This design was run with modified .lib files in place of the original ASAP7 PDK's. Gate delays, capacitances and power were changed (see the excerpt below), so these are not the results of the original ASAP7. The PDK's .lef, .gds and wire RC files are unchanged.

[src/rtl/mem_arb_pkg.sv]
// Shared types and defaults for the two-port memory arbiter.
package mem_arb_pkg;

   localparam int AW_DEF      = 16;
   localparam int DW_DEF      = 32;
   localparam int TIMEOUT_DEF = 255;

   // Data returned to a requester whose read was abandoned by the timeout.
   localparam logic [31:0] TIMEOUT_DATA = 32'hFFFF_FFFF;

   typedef enum logic [2:0] {IDLE, WR0, WR1, RD0, RD1} arb_state_e;

   // Two-way round robin: on a tie the port that did not win last time goes.
   function automatic logic rr_pick(input logic [1:0] req, input logic last);
      return (req == 2'b11) ? ~last : req[1];
   endfunction

endpackage

[src/rtl/mem_arbiter_if.sv]
// Memory-side bus of the arbiter: one shared read/write channel.
interface mem_arbiter_if
   import mem_arb_pkg::*;
#(
   parameter int AW = AW_DEF,
   parameter int DW = DW_DEF
);
   logic          m_rd_en;
   logic          m_wr_en;
   logic [AW-1:0] m_addr;
   logic [DW-1:0] m_wr_data;
   logic [DW-1:0] m_rd_data;
   logic          m_rd_valid;

   modport master (
      output m_rd_en, m_wr_en, m_addr, m_wr_data,
      input  m_rd_data, m_rd_valid
   );

   modport slave (
      input  m_rd_en, m_wr_en, m_addr, m_wr_data,
      output m_rd_data, m_rd_valid
   );
endinterface

[src/rtl/mem_arbiter_wr_buf.sv]
// One-entry posted write buffer for a single requester port.
module wr_buf #(
   parameter int AW = 16,
   parameter int DW = 32
) (
   input  logic          clk,
   input  logic          rst_n,
   input  logic          wr_en,
   input  logic [AW-1:0] wr_addr,
   input  logic [DW-1:0] wr_data,
   input  logic          drain,
   output logic          full,
   output logic [AW-1:0] buf_addr,
   output logic [DW-1:0] buf_data,
   output logic          drop
);

   // A write lands if the slot is free or is being emptied on this same edge.
   logic take;
   assign take = wr_en && (!full || drain);

   always_ff @(posedge clk or negedge rst_n) begin
      if (!rst_n) begin
         full     <= 1'b0;
         buf_addr <= '0;
         buf_data <= '0;
         drop     <= 1'b0;
      end else begin
         if (take) begin
            full     <= 1'b1;
            buf_addr <= wr_addr;
            buf_data <= wr_data;
         end else if (drain) begin
            full <= 1'b0;
         end
         if (wr_en && !take)
            drop <= 1'b1;
      end
   end

endmodule

[src/rtl/mem_arbiter.sv]
// Two-port arbiter (CPU, DMA) onto one memory channel, with posted writes
// that are always drained ahead of any read, and a per-read timeout.
module mem_arbiter
   import mem_arb_pkg::*;
#(
   parameter int AW      = AW_DEF,
   parameter int DW      = DW_DEF,
   parameter int TIMEOUT = TIMEOUT_DEF
) (
   input  logic          clk,
   input  logic          rst_n,

   input  logic          p0_rd_en,
   input  logic          p0_wr_en,
   input  logic [AW-1:0] p0_addr,
   input  logic [DW-1:0] p0_wr_data,
   output logic [DW-1:0] p0_rd_data,
   output logic          p0_rd_valid,
   output logic          p0_wb_full,

   input  logic          p1_rd_en,
   input  logic          p1_wr_en,
   input  logic [AW-1:0] p1_addr,
   input  logic [DW-1:0] p1_wr_data,
   output logic [DW-1:0] p1_rd_data,
   output logic          p1_rd_valid,
   output logic          p1_wb_full,

   output logic [1:0]    err_drop,
   output logic [1:0]    err_timeout,

   mem_arbiter_if.master mem
);

   localparam logic [7:0] TO_LIM = 8'(TIMEOUT);

   logic [1:0]          rd_en, wr_en, full, drain, rd_valid, to_set;
   logic [1:0][AW-1:0]  addr, buf_addr;
   logic [1:0][DW-1:0]  wdata, buf_data, rd_data;

   arb_state_e state, state_nx;
   logic       last_grant, lg_nx;
   logic [7:0] cnt, cnt_nx;
   logic       gp;

   assign rd_en = {p1_rd_en, p0_rd_en};
   assign wr_en = {p1_wr_en, p0_wr_en};
   assign addr  = {p1_addr, p0_addr};
   assign wdata = {p1_wr_data, p0_wr_data};

   generate
      for (genvar i = 0; i < 2; i++) begin : g_wb
         wr_buf #(.AW(AW), .DW(DW)) u_wb (
            .clk      (clk),
            .rst_n    (rst_n),
            .wr_en    (wr_en[i]),
            .wr_addr  (addr[i]),
            .wr_data  (wdata[i]),
            .drain    (drain[i]),
            .full     (full[i]),
            .buf_addr (buf_addr[i]),
            .buf_data (buf_data[i]),
            .drop     (err_drop[i])
         );
      end
   endgenerate

   // The state itself is the registered grant; gp is the granted port.
   assign gp = (state == WR1) || (state == RD1);

   always_ff @(posedge clk or negedge rst_n) begin
      if (!rst_n) begin
         state       <= IDLE;
         last_grant  <= 1'b1;
         cnt         <= '0;
         err_timeout <= '0;
      end else begin
         state       <= state_nx;
         last_grant  <= lg_nx;
         cnt         <= cnt_nx;
         err_timeout <= err_timeout | to_set;
      end
   end

   always_comb begin
      state_nx      = state;
      lg_nx         = last_grant;
      cnt_nx        = cnt;
      to_set        = '0;
      drain         = '0;
      rd_valid      = '0;
      rd_data       = '0;
      mem.m_rd_en   = 1'b0;
      mem.m_wr_en   = 1'b0;
      mem.m_addr    = '0;
      mem.m_wr_data = '0;

      case (state)
         IDLE: begin
            // A write arriving this cycle also holds reads off, so a read
            // issued alongside its own write still sees that write.
            if (|full)
               state_nx = rr_pick(full, last_grant) ? WR1 : WR0;
            else if ((|rd_en) && !(|wr_en)) begin
               state_nx = rr_pick(rd_en, last_grant) ? RD1 : RD0;
               cnt_nx   = '0;
            end
         end

         WR0, WR1: begin
            drain[gp]     = 1'b1;
            mem.m_wr_en   = 1'b1;
            mem.m_addr    = buf_addr[gp];
            mem.m_wr_data = buf_data[gp];
            lg_nx         = gp;
            state_nx      = IDLE;
         end

         RD0, RD1: begin
            // A withdrawn request is dropped at once; nothing more is
            // issued to memory and a late response goes nowhere.
            if (!rd_en[gp])
               state_nx = IDLE;
            else begin
               mem.m_rd_en = 1'b1;
               mem.m_addr  = addr[gp];
               if (mem.m_rd_valid) begin
                  rd_valid[gp] = 1'b1;
                  rd_data[gp]  = mem.m_rd_data;
                  lg_nx        = gp;
                  state_nx     = IDLE;
               end else if (cnt == TO_LIM) begin
                  rd_valid[gp] = 1'b1;
                  rd_data[gp]  = DW'(TIMEOUT_DATA);
                  to_set[gp]   = 1'b1;
                  lg_nx        = gp;
                  state_nx     = IDLE;
               end else
                  cnt_nx = cnt + 8'd1;
            end
         end

         default: state_nx = IDLE;
      endcase
   end

   assign p0_rd_data  = rd_data[0];
   assign p0_rd_valid = rd_valid[0];
   assign p0_wb_full  = full[0];
   assign p1_rd_data  = rd_data[1];
   assign p1_rd_valid = rd_valid[1];
   assign p1_wb_full  = full[1];

endmodule
[src/flat_wrapper.sv]
// flat-port wrapper written by rule: the top's interface ports become plain ports
module mem_arbiter_flat import mem_arb_pkg::*;
#(
   parameter int AW      = AW_DEF,
   parameter int DW      = DW_DEF,
   parameter int TIMEOUT = TIMEOUT_DEF
)
  (clk, rst_n, p0_rd_en, p0_wr_en, p0_addr, p0_wr_data, p0_rd_data, p0_rd_valid, p0_wb_full, p1_rd_en, p1_wr_en, p1_addr, p1_wr_data, p1_rd_data, p1_rd_valid, p1_wb_full, err_drop, err_timeout, mem_m_rd_en, mem_m_wr_en, mem_m_addr, mem_m_wr_data, mem_m_rd_data, mem_m_rd_valid);
  mem_arbiter_if #(.AW(AW), .DW(DW)) mem_i ();
  input  logic clk;
  input  logic rst_n;
  input  logic p0_rd_en;
  input  logic p0_wr_en;
  input  logic [AW-1:0] p0_addr;
  input  logic [DW-1:0] p0_wr_data;
  output logic [DW-1:0] p0_rd_data;
  output logic p0_rd_valid;
  output logic p0_wb_full;
  input  logic p1_rd_en;
  input  logic p1_wr_en;
  input  logic [AW-1:0] p1_addr;
  input  logic [DW-1:0] p1_wr_data;
  output logic [DW-1:0] p1_rd_data;
  output logic p1_rd_valid;
  output logic p1_wb_full;
  output logic [1:0] err_drop;
  output logic [1:0] err_timeout;
  output wire logic [$bits(mem_i.m_rd_en)-1:0] mem_m_rd_en;
  output wire logic [$bits(mem_i.m_wr_en)-1:0] mem_m_wr_en;
  output wire logic [$bits(mem_i.m_addr)-1:0] mem_m_addr;
  output wire logic [$bits(mem_i.m_wr_data)-1:0] mem_m_wr_data;
  input wire logic [$bits(mem_i.m_rd_data)-1:0] mem_m_rd_data;
  input wire logic [$bits(mem_i.m_rd_valid)-1:0] mem_m_rd_valid;
  assign mem_m_rd_en = mem_i.m_rd_en;
  assign mem_m_wr_en = mem_i.m_wr_en;
  assign mem_m_addr = mem_i.m_addr;
  assign mem_m_wr_data = mem_i.m_wr_data;
  assign mem_i.m_rd_data = mem_m_rd_data;
  assign mem_i.m_rd_valid = mem_m_rd_valid;
  mem_arbiter #(.AW(AW), .DW(DW), .TIMEOUT(TIMEOUT)) u_core (.clk(clk), .rst_n(rst_n), .p0_rd_en(p0_rd_en), .p0_wr_en(p0_wr_en), .p0_addr(p0_addr), .p0_wr_data(p0_wr_data), .p0_rd_data(p0_rd_data), .p0_rd_valid(p0_rd_valid), .p0_wb_full(p0_wb_full), .p1_rd_en(p1_rd_en), .p1_wr_en(p1_wr_en), .p1_addr(p1_addr), .p1_wr_data(p1_wr_data), .p1_rd_data(p1_rd_data), .p1_rd_valid(p1_rd_valid), .p1_wb_full(p1_wb_full), .err_drop(err_drop), .err_timeout(err_timeout), .mem(mem_i));
endmodule
[config.mk]
export PLATFORM = asap7
export DESIGN_NAME = mem_arbiter_flat
export DESIGN_NICKNAME = d
export VERILOG_FILES = /design/src/rtl/mem_arb_pkg.sv /design/src/rtl/mem_arbiter_if.sv /design/src/rtl/mem_arbiter_wr_buf.sv /design/src/rtl/mem_arbiter.sv /design/src/flat_wrapper.sv
export SDC_FILE = /design/constraint.sdc
export NUM_CORES = 1
export LEC_CHECK = 0
export BC_NLDM_LIB_FILES = /design/modified/asap7sc7p5t_AO_RVT_FF_nldm_211120.lib /design/modified/asap7sc7p5t_INVBUF_RVT_FF_nldm_220122.lib /design/modified/asap7sc7p5t_OA_RVT_FF_nldm_211120.lib /design/modified/asap7sc7p5t_SIMPLE_RVT_FF_nldm_211120.lib /design/modified/asap7sc7p5t_SEQ_RVT_FF_nldm_220123.lib
export BUFFER_PORTS_ARGS = -buffer_cell BUFx2_ASAP7_75t_R
export CAP_MARGIN = 0
export CORE_MARGIN = 2.5
export CORE_UTILIZATION = 52
export CORNER = BC
export CTS_CLUSTER_DIAMETER = 10
export DETAILED_ROUTE_END_ITERATION = 7
export PLACE_DENSITY = 0.82
export SKIP_LAST_GASP = 1
export SLEW_MARGIN = 20
export SYNTH_ARGS = -nofsm -noshare
export SYNTH_HDL_FRONTEND = slang
export SYNTH_SLANG_ARGS = --single-unit
[constraint.sdc]
# times in ps, capacitances in fF
create_clock -name clk -period 250 [get_ports clk]
set_clock_uncertainty 10 [all_clocks]
set_input_delay 50 -clock clk [delete_from_list [all_inputs] [get_ports clk]]
set_output_delay 50 -clock clk [all_outputs]
set_load 1 [all_outputs]
[asap7_excerpts/config.mk]
# Some lines of asap7/config.mk
# The design's config.mk overrides what is set with ?=.
export DONT_USE_CELLS          = *x1p*_ASAP7* *xp*_ASAP7*
export DONT_USE_CELLS          += SDF* ICG*
export MIN_ROUTING_LAYER       ?= M2
export MIN_CLK_ROUTING_LAYER   ?= M4
export MAX_ROUTING_LAYER       ?= M7
[asap7_excerpts/tech.lef]
# Some lines of asap7/lef/asap7_tech_1x_201209.lef
LAYER M2
  TYPE ROUTING ;
  DIRECTION HORIZONTAL ;
  WIDTH 0.018 ;
  PITCH 0.045 0.036 ;
END M2
LAYER M3
  TYPE ROUTING ;
  DIRECTION VERTICAL ;
  PITCH 0.036 ;
  WIDTH 0.018 ;
END M3
LAYER M4
  TYPE ROUTING ;
  DIRECTION HORIZONTAL ;
  PITCH 0.048 ;
  WIDTH 0.024 ;
END M4
LAYER M5
  TYPE ROUTING ;
  DIRECTION VERTICAL ;
  PITCH 0.048 ;
  WIDTH 0.024 ;
END M5
LAYER M6
  TYPE ROUTING ;
  DIRECTION HORIZONTAL ;
  PITCH 0.064 ;
  WIDTH 0.032 ;
END M6
LAYER M7
  TYPE ROUTING ;
  DIRECTION VERTICAL ;
  PITCH 0.064 ;
  WIDTH 0.032 ;
  TYPE ROUTING ;
  DIRECTION VERTICAL ;
END M7
# Some lines of asap7/lef/asap7sc7p5t_28_R_1x_220121a.lef
SITE asap7sc7p5t
  CLASS CORE ;
  SIZE 0.054 BY 0.270 ;
END asap7sc7p5t
[asap7_excerpts/setRC.tcl]
# Some lines of asap7/setRC.tcl
# Resistance in kohm and capacitance in fF, per um of wire. Final timing uses extracted values instead.
set_layer_rc -layer M2 -resistance 4.62311E-02 -capacitance 1.84542E-01
set_layer_rc -layer M3 -resistance 3.63251E-02 -capacitance 1.53955E-01
set_layer_rc -layer M4 -resistance 2.03083E-02 -capacitance 1.89434E-01
set_layer_rc -layer M5 -resistance 1.93005E-02 -capacitance 1.71593E-01
set_layer_rc -layer M6 -resistance 1.18619E-02 -capacitance 1.76146E-01
set_layer_rc -layer M7 -resistance 1.25311E-02 -capacitance 1.47030E-01
set_wire_rc -signal -resistance 3.23151E-02 -capacitance 1.73323E-01
set_wire_rc -clock -resistance 5.13971E-02 -capacitance 1.44549E-01
[asap7_excerpts/modified/cells.lib]
/* modified .lib: these are not the original PDK's values */
/* An excerpt, not the whole library; the values are the modified ones that the flow read. Cells:
   for some kinds of gate, the type with the most instances after synthesis. Some cells of the worst
   setup path after synthesis are included. Some of that path's arcs have their delay table, with
   only the index points near the path's slews and loads. Further tables are examples, with their
   first few index points only. All files have the units and conditions of the first. Everything
   else is left out. */
/* /design/modified/asap7sc7p5t_AO_RVT_FF_nldm_211120.lib (modified) */
library (asap7sc7p5t_AO_RVT_FF_nldm_211120) {
  delay_model : table_lookup;
  capacitive_load_unit (1,ff);
  leakage_power_unit : "1pW";
  time_unit : "1ps";
  voltage_unit : "1V";
  input_threshold_pct_fall : 50;
  input_threshold_pct_rise : 50;
  nom_voltage : 0.77;
  output_threshold_pct_fall : 50;
  output_threshold_pct_rise : 50;
  slew_lower_threshold_pct_fall : 10;
  slew_lower_threshold_pct_rise : 10;
  slew_upper_threshold_pct_fall : 90;
  slew_upper_threshold_pct_rise : 90;
  lu_table_template (delay_template_7x7_x1) {
    variable_1 : input_net_transition;
    variable_2 : total_output_net_capacitance;
  }
  power_lut_template (power_template_7x7_x1) {
    variable_1 : input_transition_time;
    variable_2 : total_output_net_capacitance;
  }
  cell (AO21x1_ASAP7_75t_R) {
    area : 0.08748;
    leakage_power () {
      value : 36.9068;
    }
    pin (Y) {
      direction : output;
      function : "(A1 * A2) + (B)";
      internal_power () {
        related_pin : "B";
        when : "(!A1 * !A2)";
        rise_power (power_template_7x7_x1) {
          index_1 ("5, 10");
          index_2 ("0.72, 1.44");
          values ( \
            "0.171897, 0.179984", \
            "0.163643, 0.170298" \
          );
        }
      }
    }
    pin (A1) {
      direction : input;
      capacitance : 0.74401;
    }
    pin (A2) {
      direction : input;
      capacitance : 0.761008;
    }
    pin (B) {
      direction : input;
      capacitance : 0.761356;
    }
  }
  cell (AO21x2_ASAP7_75t_R) {
    area : 0.10206;
    pin (Y) {
      direction : output;
      function : "(A1 * A2) + (B)";
      timing () {
        related_pin : "A2";
        timing_sense : positive_unate;
        timing_type : combinational;
        cell_rise (delay_template_7x7_x1) {
          index_1 ("20, 40");
          index_2 ("1.44, 2.88, 5.76");
          values ( \
            "22.8217, 25.8207, 31.0078", \
            "27.3003, 30.3474, 35.6459" \
          );
        }
      }
    }
    pin (A1) {
      direction : input;
      capacitance : 0.743562;
    }
    pin (A2) {
      direction : input;
      capacitance : 0.76267;
    }
    pin (B) {
      direction : input;
      capacitance : 0.762973;
    }
  }
}
/* /design/modified/asap7sc7p5t_INVBUF_RVT_FF_nldm_220122.lib (modified) */
library (asap7sc7p5t_INVBUF_RVT_FF_nldm_211120) {
  lu_table_template (delay_template_7x7_x1) {
    variable_1 : input_net_transition;
    variable_2 : total_output_net_capacitance;
  }
  cell (BUFx2_ASAP7_75t_R) {
    area : 0.0729;
    leakage_power () {
      value : 44.3591;
    }
    pin (Y) {
      direction : output;
      function : "A";
      timing () {
        related_pin : "A";
        timing_sense : positive_unate;
        timing_type : combinational;
        cell_rise (delay_template_7x7_x1) {
          index_1 ("20, 40");
          index_2 ("5.76, 11.52");
          values ( \
            "20.9091, 27.8133", \
            "24.2887, 31.2588" \
          );
        }
      }
    }
    pin (A) {
      direction : input;
      capacitance : 0.628976;
    }
  }
  cell (INVx1_ASAP7_75t_R) {
    area : 0.04374;
    leakage_power () {
      value : 23.8098;
    }
    pin (Y) {
      direction : output;
      function : "!A";
      timing () {
        related_pin : "A";
        timing_sense : negative_unate;
        timing_type : combinational;
        cell_rise (delay_template_7x7_x1) {
          index_1 ("5, 10, 20");
          index_2 ("0.72, 1.44, 2.88");
          values ( \
            "3.91253, 5.40021, 8.31334", \
            "5.02593, 6.66703, 9.56703", \
            "6.60162, 8.7815, 12.2165" \
          );
        }
      }
    }
    pin (A) {
      direction : input;
      capacitance : 0.902505;
    }
  }
}
/* /design/modified/asap7sc7p5t_OA_RVT_FF_nldm_211120.lib (modified) */
library (asap7sc7p5t_OA_RVT_FF_nldm_211120) {
  lu_table_template (delay_template_7x7_x1) {
    variable_1 : input_net_transition;
    variable_2 : total_output_net_capacitance;
  }
  cell (OA21x2_ASAP7_75t_R) {
    area : 0.10206;
    leakage_power () {
      value : 54.4608;
    }
    pin (Y) {
      direction : output;
      function : "(A1 * B) + (A2 * B)";
      timing () {
        related_pin : "A1";
        timing_sense : positive_unate;
        timing_type : combinational;
        cell_rise (delay_template_7x7_x1) {
          index_1 ("5, 10");
          index_2 ("1.44, 2.88, 5.76");
          values ( \
            "14.8333, 17.2333, 21.3443", \
            "16.2193, 18.6199, 22.7277" \
          );
        }
      }
    }
    pin (A1) {
      direction : input;
      capacitance : 0.810048;
    }
    pin (A2) {
      direction : input;
      capacitance : 0.849522;
    }
    pin (B) {
      direction : input;
      capacitance : 0.833581;
    }
  }
}
/* /design/modified/asap7sc7p5t_SIMPLE_RVT_FF_nldm_211120.lib (modified) */
library (asap7sc7p5t_SIMPLE_RVT_FF_nldm_250407) {
  lu_table_template (delay_template_7x7) {
    variable_1 : input_net_transition;
    variable_2 : total_output_net_capacitance;
  }
  power_lut_template (power_template_7x7) {
    variable_1 : input_transition_time;
    variable_2 : total_output_net_capacitance;
  }
  cell (AND3x1_ASAP7_75t_R) {
    area : 0.08748;
    cell_leakage_power : 37.3997;
    leakage_power () {
      value : 37.3997;
    }
    pin (Y) {
      direction : output;
      function : "(A * B * C)";
      timing () {
        related_pin : "A";
        timing_sense : positive_unate;
        timing_type : combinational;
        cell_rise (delay_template_7x7) {
          index_1 ("5, 10");
          index_2 ("0.72, 1.44");
          values ( \
            "13.1482, 15.2851", \
            "14.1964, 16.3214" \
          );
        }
      }
    }
    pin (A) {
      direction : input;
      capacitance : 0.855852;
    }
    pin (B) {
      direction : input;
      capacitance : 0.802306;
    }
    pin (C) {
      direction : input;
      capacitance : 0.845496;
    }
  }
  cell (NAND2x1_ASAP7_75t_R) {
    area : 0.08748;
    cell_leakage_power : 25.558;
    leakage_power () {
      value : 25.558;
    }
    pin (Y) {
      direction : output;
      function : "(!A) + (!B)";
      timing () {
        related_pin : "A";
        timing_sense : negative_unate;
        timing_type : combinational;
        cell_rise (delay_template_7x7) {
          index_1 ("5, 10, 20");
          index_2 ("0.72, 1.44, 2.88");
          values ( \
            "8.14269, 10.2451, 14.3318", \
            "9.86368, 11.9786, 16.0931", \
            "12.909, 15.4254, 19.7022" \
          );
        }
      }
    }
    pin (A) {
      direction : input;
      capacitance : 1.30557;
    }
    pin (B) {
      direction : input;
      capacitance : 1.30747;
    }
  }
  cell (NOR2x1_ASAP7_75t_R) {
    area : 0.08748;
    cell_leakage_power : 18.8079;
    leakage_power () {
      value : 18.8079;
    }
    pin (Y) {
      direction : output;
      function : "(!A * !B)";
      timing () {
        related_pin : "B";
        timing_sense : negative_unate;
        timing_type : combinational;
        cell_rise (delay_template_7x7) {
          index_1 ("5, 10, 20, 40");
          index_2 ("2.88, 5.76, 11.52");
          values ( \
            "11.0169, 17.9998, 31.8523", \
            "12.451, 19.46, 33.3378", \
            "15.3863, 22.4301, 36.3353", \
            "19.6809, 28.2847, 42.4089" \
          );
        }
      }
      internal_power () {
        related_pin : "B";
        rise_power (power_template_7x7) {
          index_1 ("5, 10, 20");
          index_2 ("0.72, 1.44");
          values ( \
            "0.885821, 0.906292", \
            "0.863061, 0.880037", \
            "0.859039, 0.867652" \
          );
        }
      }
    }
    pin (A) {
      direction : input;
      capacitance : 1.18749;
    }
    pin (B) {
      direction : input;
      capacitance : 1.20357;
    }
  }
  cell (NOR2x2_ASAP7_75t_R) {
    area : 0.1458;
    pin (Y) {
      direction : output;
      function : "(!A * !B)";
      timing () {
        related_pin : "B";
        timing_sense : negative_unate;
        timing_type : combinational;
        cell_rise (delay_template_7x7) {
          index_1 ("10, 20, 40");
          index_2 ("2.88, 5.76");
          values ( \
            "9.00474, 12.5999", \
            "11.3158, 15.5476", \
            "14.332, 19.8716" \
          );
        }
        cell_fall (delay_template_7x7) {
          index_1 ("10, 20");
          index_2 ("2.88, 5.76, 11.52");
          values ( \
            "8.63553, 11.9491, 18.3723", \
            "10.8598, 14.802, 21.3183" \
          );
        }
      }
    }
    pin (A) {
      direction : input;
      capacitance : 2.29806;
    }
    pin (B) {
      direction : input;
      capacitance : 2.42697;
    }
  }
  cell (OR3x1_ASAP7_75t_R) {
    area : 0.08748;
    cell_leakage_power : 53.877;
    leakage_power () {
      value : 53.877;
    }
    pin (Y) {
      direction : output;
      function : "(A) + (B) + (C)";
    }
    pin (A) {
      direction : input;
      capacitance : 0.758286;
    }
    pin (B) {
      direction : input;
      capacitance : 0.711297;
    }
    pin (C) {
      direction : input;
      capacitance : 0.749671;
    }
  }
  cell (OR5x1_ASAP7_75t_R) {
    area : 0.11664;
    pin (Y) {
      direction : output;
      function : "(A) + (B) + (C) + (D) + (E)";
      timing () {
        related_pin : "A";
        timing_sense : positive_unate;
        timing_type : combinational;
        cell_fall (delay_template_7x7) {
          index_1 ("20, 40");
          index_2 ("2.88, 5.76");
          values ( \
            "29.6871, 36.5729", \
            "33.7956, 40.6776" \
          );
        }
      }
    }
    pin (A) {
      direction : input;
      capacitance : 0.658114;
    }
    pin (B) {
      direction : input;
      capacitance : 0.606074;
    }
    pin (C) {
      direction : input;
      capacitance : 0.60375;
    }
    pin (D) {
      direction : input;
      capacitance : 0.604221;
    }
    pin (E) {
      direction : input;
      capacitance : 0.651513;
    }
  }
  cell (TIEHIx1_ASAP7_75t_R) {
    area : 0.04374;
    cell_leakage_power : 0.415126;
    leakage_power () {
      value : 0.415126;
    }
    pin (H) {
      direction : output;
      function : "1";
    }
  }
  cell (XOR2x2_ASAP7_75t_R) {
    area : 0.16038;
    cell_leakage_power : 113.558;
    leakage_power () {
      value : 113.558;
    }
    pin (Y) {
      direction : output;
      function : "(A * !B) + (!A * B)";
      timing () {
        related_pin : "A";
        timing_sense : non_unate;
        timing_type : combinational;
        cell_rise (delay_template_7x7) {
          index_1 ("5, 10");
          index_2 ("1.44, 2.88, 5.76");
          values ( \
            "18.7767, 20.8782, 24.4554", \
            "19.9694, 22.0742, 25.6508" \
          );
        }
      }
    }
    pin (A) {
      direction : input;
      capacitance : 1.18503;
    }
    pin (B) {
      direction : input;
      capacitance : 1.28727;
    }
  }
}
/* /design/modified/asap7sc7p5t_SEQ_RVT_FF_nldm_220123.lib (modified) */
library (asap7sc7p5t_SEQ_RVT_FF_nldm_220123) {
  lu_table_template (delay_template_7x7) {
    variable_1 : input_net_transition;
    variable_2 : total_output_net_capacitance;
  }
  power_lut_template (passive_power_template_7x1) {
    variable_1 : input_transition_time;
  }
  cell (DFFASRHQNx1_ASAP7_75t_R) {
    area : 0.37908;
    leakage_power () {
      value : 135.376;
    }
    pin (QN) {
      direction : output;
      function : "IQN";
      timing () {
        related_pin : "CLK";
        timing_sense : non_unate;
        timing_type : rising_edge;
        cell_fall (delay_template_7x7) {
          index_1 ("5, 10");
          index_2 ("2.88, 5.76");
          values ( \
            "45.3539, 54.6982", \
            "46.8457, 56.1872" \
          );
        }
      }
    }
    pin (CLK) {
      direction : input;
      capacitance : 0.618877;
      internal_power () {
        when : "(!D * !RESETN * !SETN * !QN)";
        rise_power (passive_power_template_7x1) {
          index_1 ("5, 10, 20");
          values ( \
            "0.505095, 0.497787, 0.490708" \
          );
        }
      }
    }
    pin (D) {
      direction : input;
      capacitance : 0.766818;
    }
    pin (RESETN) {
      direction : input;
      capacitance : 0.987578;
    }
    pin (SETN) {
      direction : input;
      capacitance : 1.43229;
    }
    ff (IQN,IQNN) {
      clear : "!SETN";
      clocked_on : "CLK";
      next_state : "!D";
      preset : "!RESETN";
    }
  }
}
(results with the modified .lib)
# Word level (Yosys, flattened, before mapping)
# Cells that the tools add are included.
# Widths: inputs -> output; s select.
# totals
ff_bits	114
in_bits	135
out_inout_bits	122
word_cells	114
# op_classes
n_addsub	1
n_lt_le_gt_ge	2
n_eq_ne	15
muxes	54
bitwise_logic	3
reduce_logical	27
# ops
op	n
$mux 64	4
$mux 32	4
$mux 16	5
$and 64x64->64	1
$mux 8	5
$demux 32 s1	1
$pmux 16 s2	1
$mux 2	9
$mux 3	6
$pmux 8 s2	1
$mux 1	15
$reduce_or 2->1	5
$add 8x1->8 const B	1
$eq 8x8->1 const B	1
$reduce_bool 2->1	4
$eq 3x2->1 const B	2
$logic_and 1x1->1	6
$ne 2x2->1 const B	3
$pmux 3 s2	1
$reduce_and 6->1	1
$logic_not 1->1	5
$eq 2x2->1 const B	2
$ne 2x1->1 const B	2
$ne 4x4->1 const B	1
14 further kinds	16

# Logic depth before layout (Yosys ltp)
# logic_depth
depth_word	11
ltp_mapped	9
ltp_nobuf	5

# Cells and area by module
# From an unflattened synthesis, not the netlist that was laid out.
# hier_totals
cells_unflattened	851
area_unflattened_um2	108.708
# by_module_without_submodules
mod	n_inst	cells_each	area_per_inst_um2	seq_area_each_um2
wr_buf	2	222	33.957	18.954
mem_arbiter	1	407	40.795	5.307

# Least setup slack after synthesis
# No wires, ideal clock.
# synth_path
path_type	register -> output
startpoint	register u_core.cnt[0]
endpoint	output port p1_rd_data[10]
arrival_time_ps	177.2
required_ps	190.0
setup_slack_ps	12.8
path_stages_with_launch	7
n_path_buf	1
path_cell_list	DFFASRHQNx1 OR5x1 NOR2x2 NOR2x2 NOR2x1 BUFx2 AO21x2
# synth_via
elab_chain_cells	5
# synth_lines
element	line_no	rtl
from (decl)	mem_arbiter.sv:43	logic [7:0] cnt, cnt_nx;
from (signal assigned)	mem_arbiter.sv:80	cnt <= cnt_nx;
$eq 8x8->1	mem_arbiter.sv:132	end else if (cnt == TO_LIM) begin
$mux 64	mem_arbiter.sv:132	
$mux 64	mem_arbiter.sv:127	if (mem.m_rd_valid) begin
$mux 64	mem_arbiter.sv:122	if (!rd_en[gp])
$mux 64	mem_arbiter.sv:98	case (state)
to (decl)	flat_wrapper.sv:23	output logic [DW-1:0] p1_rd_data;
# No other way between the ends.

# Worst setup path in the final report
# layout_path
startpoint	register u_core.state[2]
endpoint	output port p0_rd_data[6]
# layout_via
elab_chain_cells	10
elab_cells_between_ends	17
cone_classes	2 x order compare; 3 x eq/ne; 8 x mux; 1 x bitwise; 3 x reduce/logical
# layout_lines
element	line_no	rtl
from (decl)	mem_arbiter.sv:41	arb_state_e state, state_nx;
from (signal assigned)	mem_arbiter.sv:78	state <= state_nx;
$eq 3x2->1 / $eq 3x3->1 (equally long branches)	mem_arbiter.sv:69, mem_arbiter.sv:98	
$logic_or 1x1->1	mem_arbiter.sv:69	assign gp = (state == WR1) || (state == RD1);
$lt 1x2->1 (implied by the code) / $ge 1x1->1 (equally long branches)	mem_arbiter.sv:129, mem_arbiter.sv:134	
$logic_and 1x1->1 (implied by the code)	mem_arbiter.sv:129, mem_arbiter.sv:134	
$mux 32 (implied by the code)	mem_arbiter.sv:129, mem_arbiter.sv:134	
$demux 32 s1	mem_arbiter.sv:129, mem_arbiter.sv:134	
$mux 64 / $and 64x64->64 (equally long branches)	-	
$mux 64	mem_arbiter.sv:127	
$mux 64	mem_arbiter.sv:122	
$mux 64 (*)	mem_arbiter.sv:98	
to (decl)	flat_wrapper.sv:16	output logic [DW-1:0] p0_rd_data;
# Mark *: on every way between the ends. The rest lies on a longest branch, timed or not. The select of a mux whose other input is x is not followed.

# The excerpt's cells in the synthesized netlist
# synth_cells_by_type
cell	n	area_um2
AO21x1	118	10.323
DFFASRHQNx1	114	43.215
NOR2x1	102	8.923
NAND2x1	69	6.036
INVx1	55	2.406
OA21x2	40	4.082
AO21x2	31	3.164
BUFx2	31	2.260
AND3x1	22	1.925
OR3x1	9	0.787
XOR2x2	2	0.321
NOR2x2	2	0.292
OR5x1	1	0.117
TIEHIx1	1	0.044
other types (19)	115	12.743
total	712	96.636

# Worst setup path after synthesis, arc by arc
# No wires, ideal clock.
# synth_launch
path_type	register -> output
launch_clk_at_ps	0.0
# synth_path_arcs
cell	arc	edges	in_slew_ps	load_cap_fF	arc_delay_ps
DFFASRHQNx1	CLK -> QN	rise -> fall	0.0	5.00	50.7
OR5x1	A -> Y	fall -> fall	35.8	3.84	35.2
NOR2x2	B -> Y	fall -> rise	22.2	4.08	13.5
NOR2x2	B -> Y	rise -> fall	17.7	5.05	13.2
NOR2x1	B -> Y	fall -> rise	15.9	4.30	17.6
BUFx2	A -> Y	rise -> rise	27.4	7.63	24.4
AO21x2	A2 -> Y	rise -> rise	22.9	1.00	22.6
# synth_path_end
arrival_time_ps	177.2
required_ps	190.0
setup_slack_ps	12.8

(results with the modified .lib)
==> impl_metrics.yaml <==
timing:
  slew_headroom_pct: 50.2
  fmax_mhz: 3300
  hold_viol: 0
  finalSetupTns_ps: -5388
  fin_crit_ps: 303
  slew_violations: 0
  rsz0062_at_grt: "true"
  holdWs_ps: 4.16
  tightest_slew_ps: 159
  fin_crit_sh_pct: 121
  setup_violations: 116
  worst_slack_ps: -52.8
synthesis:
  yosysSeqAreaShare_pct: 44.7
  synth_ff_type: "DFFASRHQNx1"
  ys.warnings.count: 1
  synth_area_leader_cell: "DFFASRHQNx1"
  postSynthCellCount: 712
  syn_area_sq_um: 96.6
  ys_ff_latch: 114
  synth.area.top_cells: "DFFASRHQNx1, AO21x1, NOR2x1"
  postSynthAreaPerCell_sq_um: 0.136
  synthArstFlopShare_pct: 100
  synth_cell_types: 33
  synth.most_common_cell: "AO21x1"
  synth_top_area_share_pct: 44.7
  yosys-top-cells-count: "AO21x1, DFFASRHQNx1, NOR2x1, NAND2x1, INVx1"
route:
  num_vias: 9200
  drc: 0
  drtIter0Drc: 253
  vias_per_cell: 6.88
  totalWireLength_um: 3160
  wl_m3_um: 1490
  routedWlPerCell_um: 2.36
  first_pass_iters: 4
  wl_m2_um: 904
  dr_wl_m4_um: 492
  ant_nets: 0
floorplanning:
  initial_core_util_pct: 53.9
  rows: 49
  dieWidth_um: 18.6
  core_sq_um: 179
  dieArea_sq_um: 347
  io_pins: 257
  die_h_um: 18.6
setup_path:
  crit_family: "buffers and inverters"
  cp-end-kind: "output port"
  ff2ff_path_depth: 8
  crit_fanout: 9
  crit_path_end: "p0_rd_data[6]"
  slowest_delay_ps: 42
  regToRegEndpoint: "u_core.g_wb[1].u_wb.buf_data[0]"
  crit_arrival_ps: 243
  r2r_start: "u_core.state[1]"
  start_kind: "flop"
  setup.worst_path.start: "u_core.state[2]"
  required_ps: 190
  crit_path_frequent_cell: "BUFx3"
  crit_type: "reg2out"
  reg2reg_slack_ps: 24
  cp.depth: 8
  critPathSlowestCell: "DFFASRHQNx1"
  cp_cell_sequence: "BUFx3 > XOR2x2 > NAND2x2 > BUFx3 > AND4x2 > BUFx6f > OA21x2 > BUFx2"
  cp_num_buf_inv: 4
power:
  leakagePower_nw: 45.7
  powerDensity_nw_per_um2: 42800
  vdd_ir_drop_max_mv: 13.1
  power.total_mw: 6.19
placement:
  post-place-ws_ps: 2.17
  gp_congestion: 0.607
  hpwl_um: 2180
  io_buffer_count: 256
outcome:
  violations: "negative setup slack"
  outcome: "finished, violations left"
global_routing:
  grt_usage_pct: 10.5
  grt_pass1_wl_um: 4600
  grt-ovfl-total: 0
  grt_max_degree: 45
  grt_pass1_vias: 8382
cts:
  cts.htree.levels: 4
  clk_transition_reported_paths_ps: 11
  root_buffer: "BUFx4"
  cts_tree: "done"
  cts_max_path_buffers: 2
  clk_latency_ps: 56
  cts_num_sinks: 114
  cts_buffers: 17
job:
  cap_violations: 0
finish:
  regArea_sq_um: 43.2
  antenna_cells: 0
  drive_above_1_share_pct: 49.1
  areaGrowthSynthToFinish_pct: 49.7
  finalNetCount: 1362
  fillers: 760
  multi_input_area_sq_um: 46.0
hold_path:
  min_path_type: "in2reg"
power by group:
group          switching (mW)  internal (mW)
clock                   0.388          0.803
combinational            1.29           1.69
sequential              0.314           1.70
total                    1.99           4.20
metrics by stage:
| step | cell area (sq um) | cells | util [%] |
|---|---|---|---|
| after floorplan | 102 | 825 | - |
| after global placement | 123 | 1164 | 68.7 |
| after detailed placement | 123 | 1164 | 68.7 |
| after CTS | 142 | 1324 | 79.4 |
| after global routing | 145 | 1338 | 80.7 |
| final | 145 | 1338 | 80.7 |
kinds of logic after synthesis:
logic type,count (synthesis),share of synthesized area [%]
AND/OR/NAND/NOR,224,20.8
other,1,0.0453
XOR/XNOR,2,0.332
buffers and inverters,118,8.15
AO/OA/AOI/OAI,253,26.0
flip-flops,114,44.7
timing repair:
| item | 4_1_cts | 5_1_grt |
|---|---|---|
| hold buffers | 91 | 7 |
| hold endpoints to repair | 96 | 8 |
| setup endpoints to repair | 116 | 116 |
| pin swaps | 14 | 11 |
| resized for setup | 78 | 48 |
| cloned | 14 | 5 |
| setup buffers | 23 | 5 |
area by class of cell:
| class | count | share of cell area [%] |
|---|---|---|
| timing repair buffer | 445 | 26.3 |
| tap | 98 | 1.98 |
| multi-input combinational | 479 | 31.8 |
| tie | 114 | 3.45 |
| clock buffer | 24 | 4.45 |
| inverter | 56 | 1.70 |
| clock inverter | 8 | 0.464 |
| sequential | 114 | 29.9 |
worst register-to-register path, stage by stage (launching register included):
cell	delay, ps
DFFASRHQNx1	48
BUFx3	17
BUFx6f	11
BUFx3	15
OA21x2	23
NOR2x2	21
BUFx6f	28
NOR2x1	23
AO21x1	17
routing by layer:
layer  part of all wire (%)  up-vias  track usage, %
M7                        0        -               0
M6                        0        0               0
M5                      8.6        2            5.34
M4                       16      217            5.33
M3                       47      891            20.4
M2                       29     4761            20.5
M1                        -     3329               -
state kept, by name, summed over array words and instances, names as in the netlist:
register,flops
u_core.g_wb.u_wb.buf_data,64
u_core.g_wb.u_wb.buf_addr,32
u_core.cnt,8
u_core.state,3
u_core.err_timeout,2
u_core.g_wb.u_wb.drop,2
u_core.g_wb.u_wb.full,2
u_core.last_grant,1
worst min path at each step:
stage | from | to | depth (start not counted)
after floorplan | rst_n | u_core.last_grant | 0
after global placement | u_core.cnt[7] | u_core.cnt[7] | 1
after detailed placement | u_core.cnt[7] | u_core.cnt[7] | 1
after CTS | p0_addr[2] | u_core.g_wb[0].u_wb.buf_addr[2] | 2
after global routing | p0_wr_data[20] | u_core.g_wb[0].u_wb.buf_data[20] | 4
final | p0_wr_data[20] | u_core.g_wb[0].u_wb.buf_data[20] | 4
cells in the final DEF, fill, tap and decap left out, types with 3 or more instances in the layout:
cell type	synthesis	routed
AND3x1	22	22
AND4x1	3	3
AO21x1	118	118
AO21x2	31	31
AO32x1	21	21
BUFx10	0	16
BUFx12f	0	6
BUFx2	31	294
BUFx24	0	7
BUFx3	22	101
BUFx4	0	6
BUFx6f	6	37
DFFASRHQNx1	114	114
INVx1	55	55
INVx2	1	3
INVx4	0	3
NAND2x1	69	64
NAND2x2	2	7
NOR2x1	102	99
NOR2x2	2	5
OA211x2	34	34
OA21x2	40	40
OAI21x1	5	5
OR2x2	5	5
OR3x1	9	8
TIEHIx1	1	114
(Power assumes the default switching activity.)
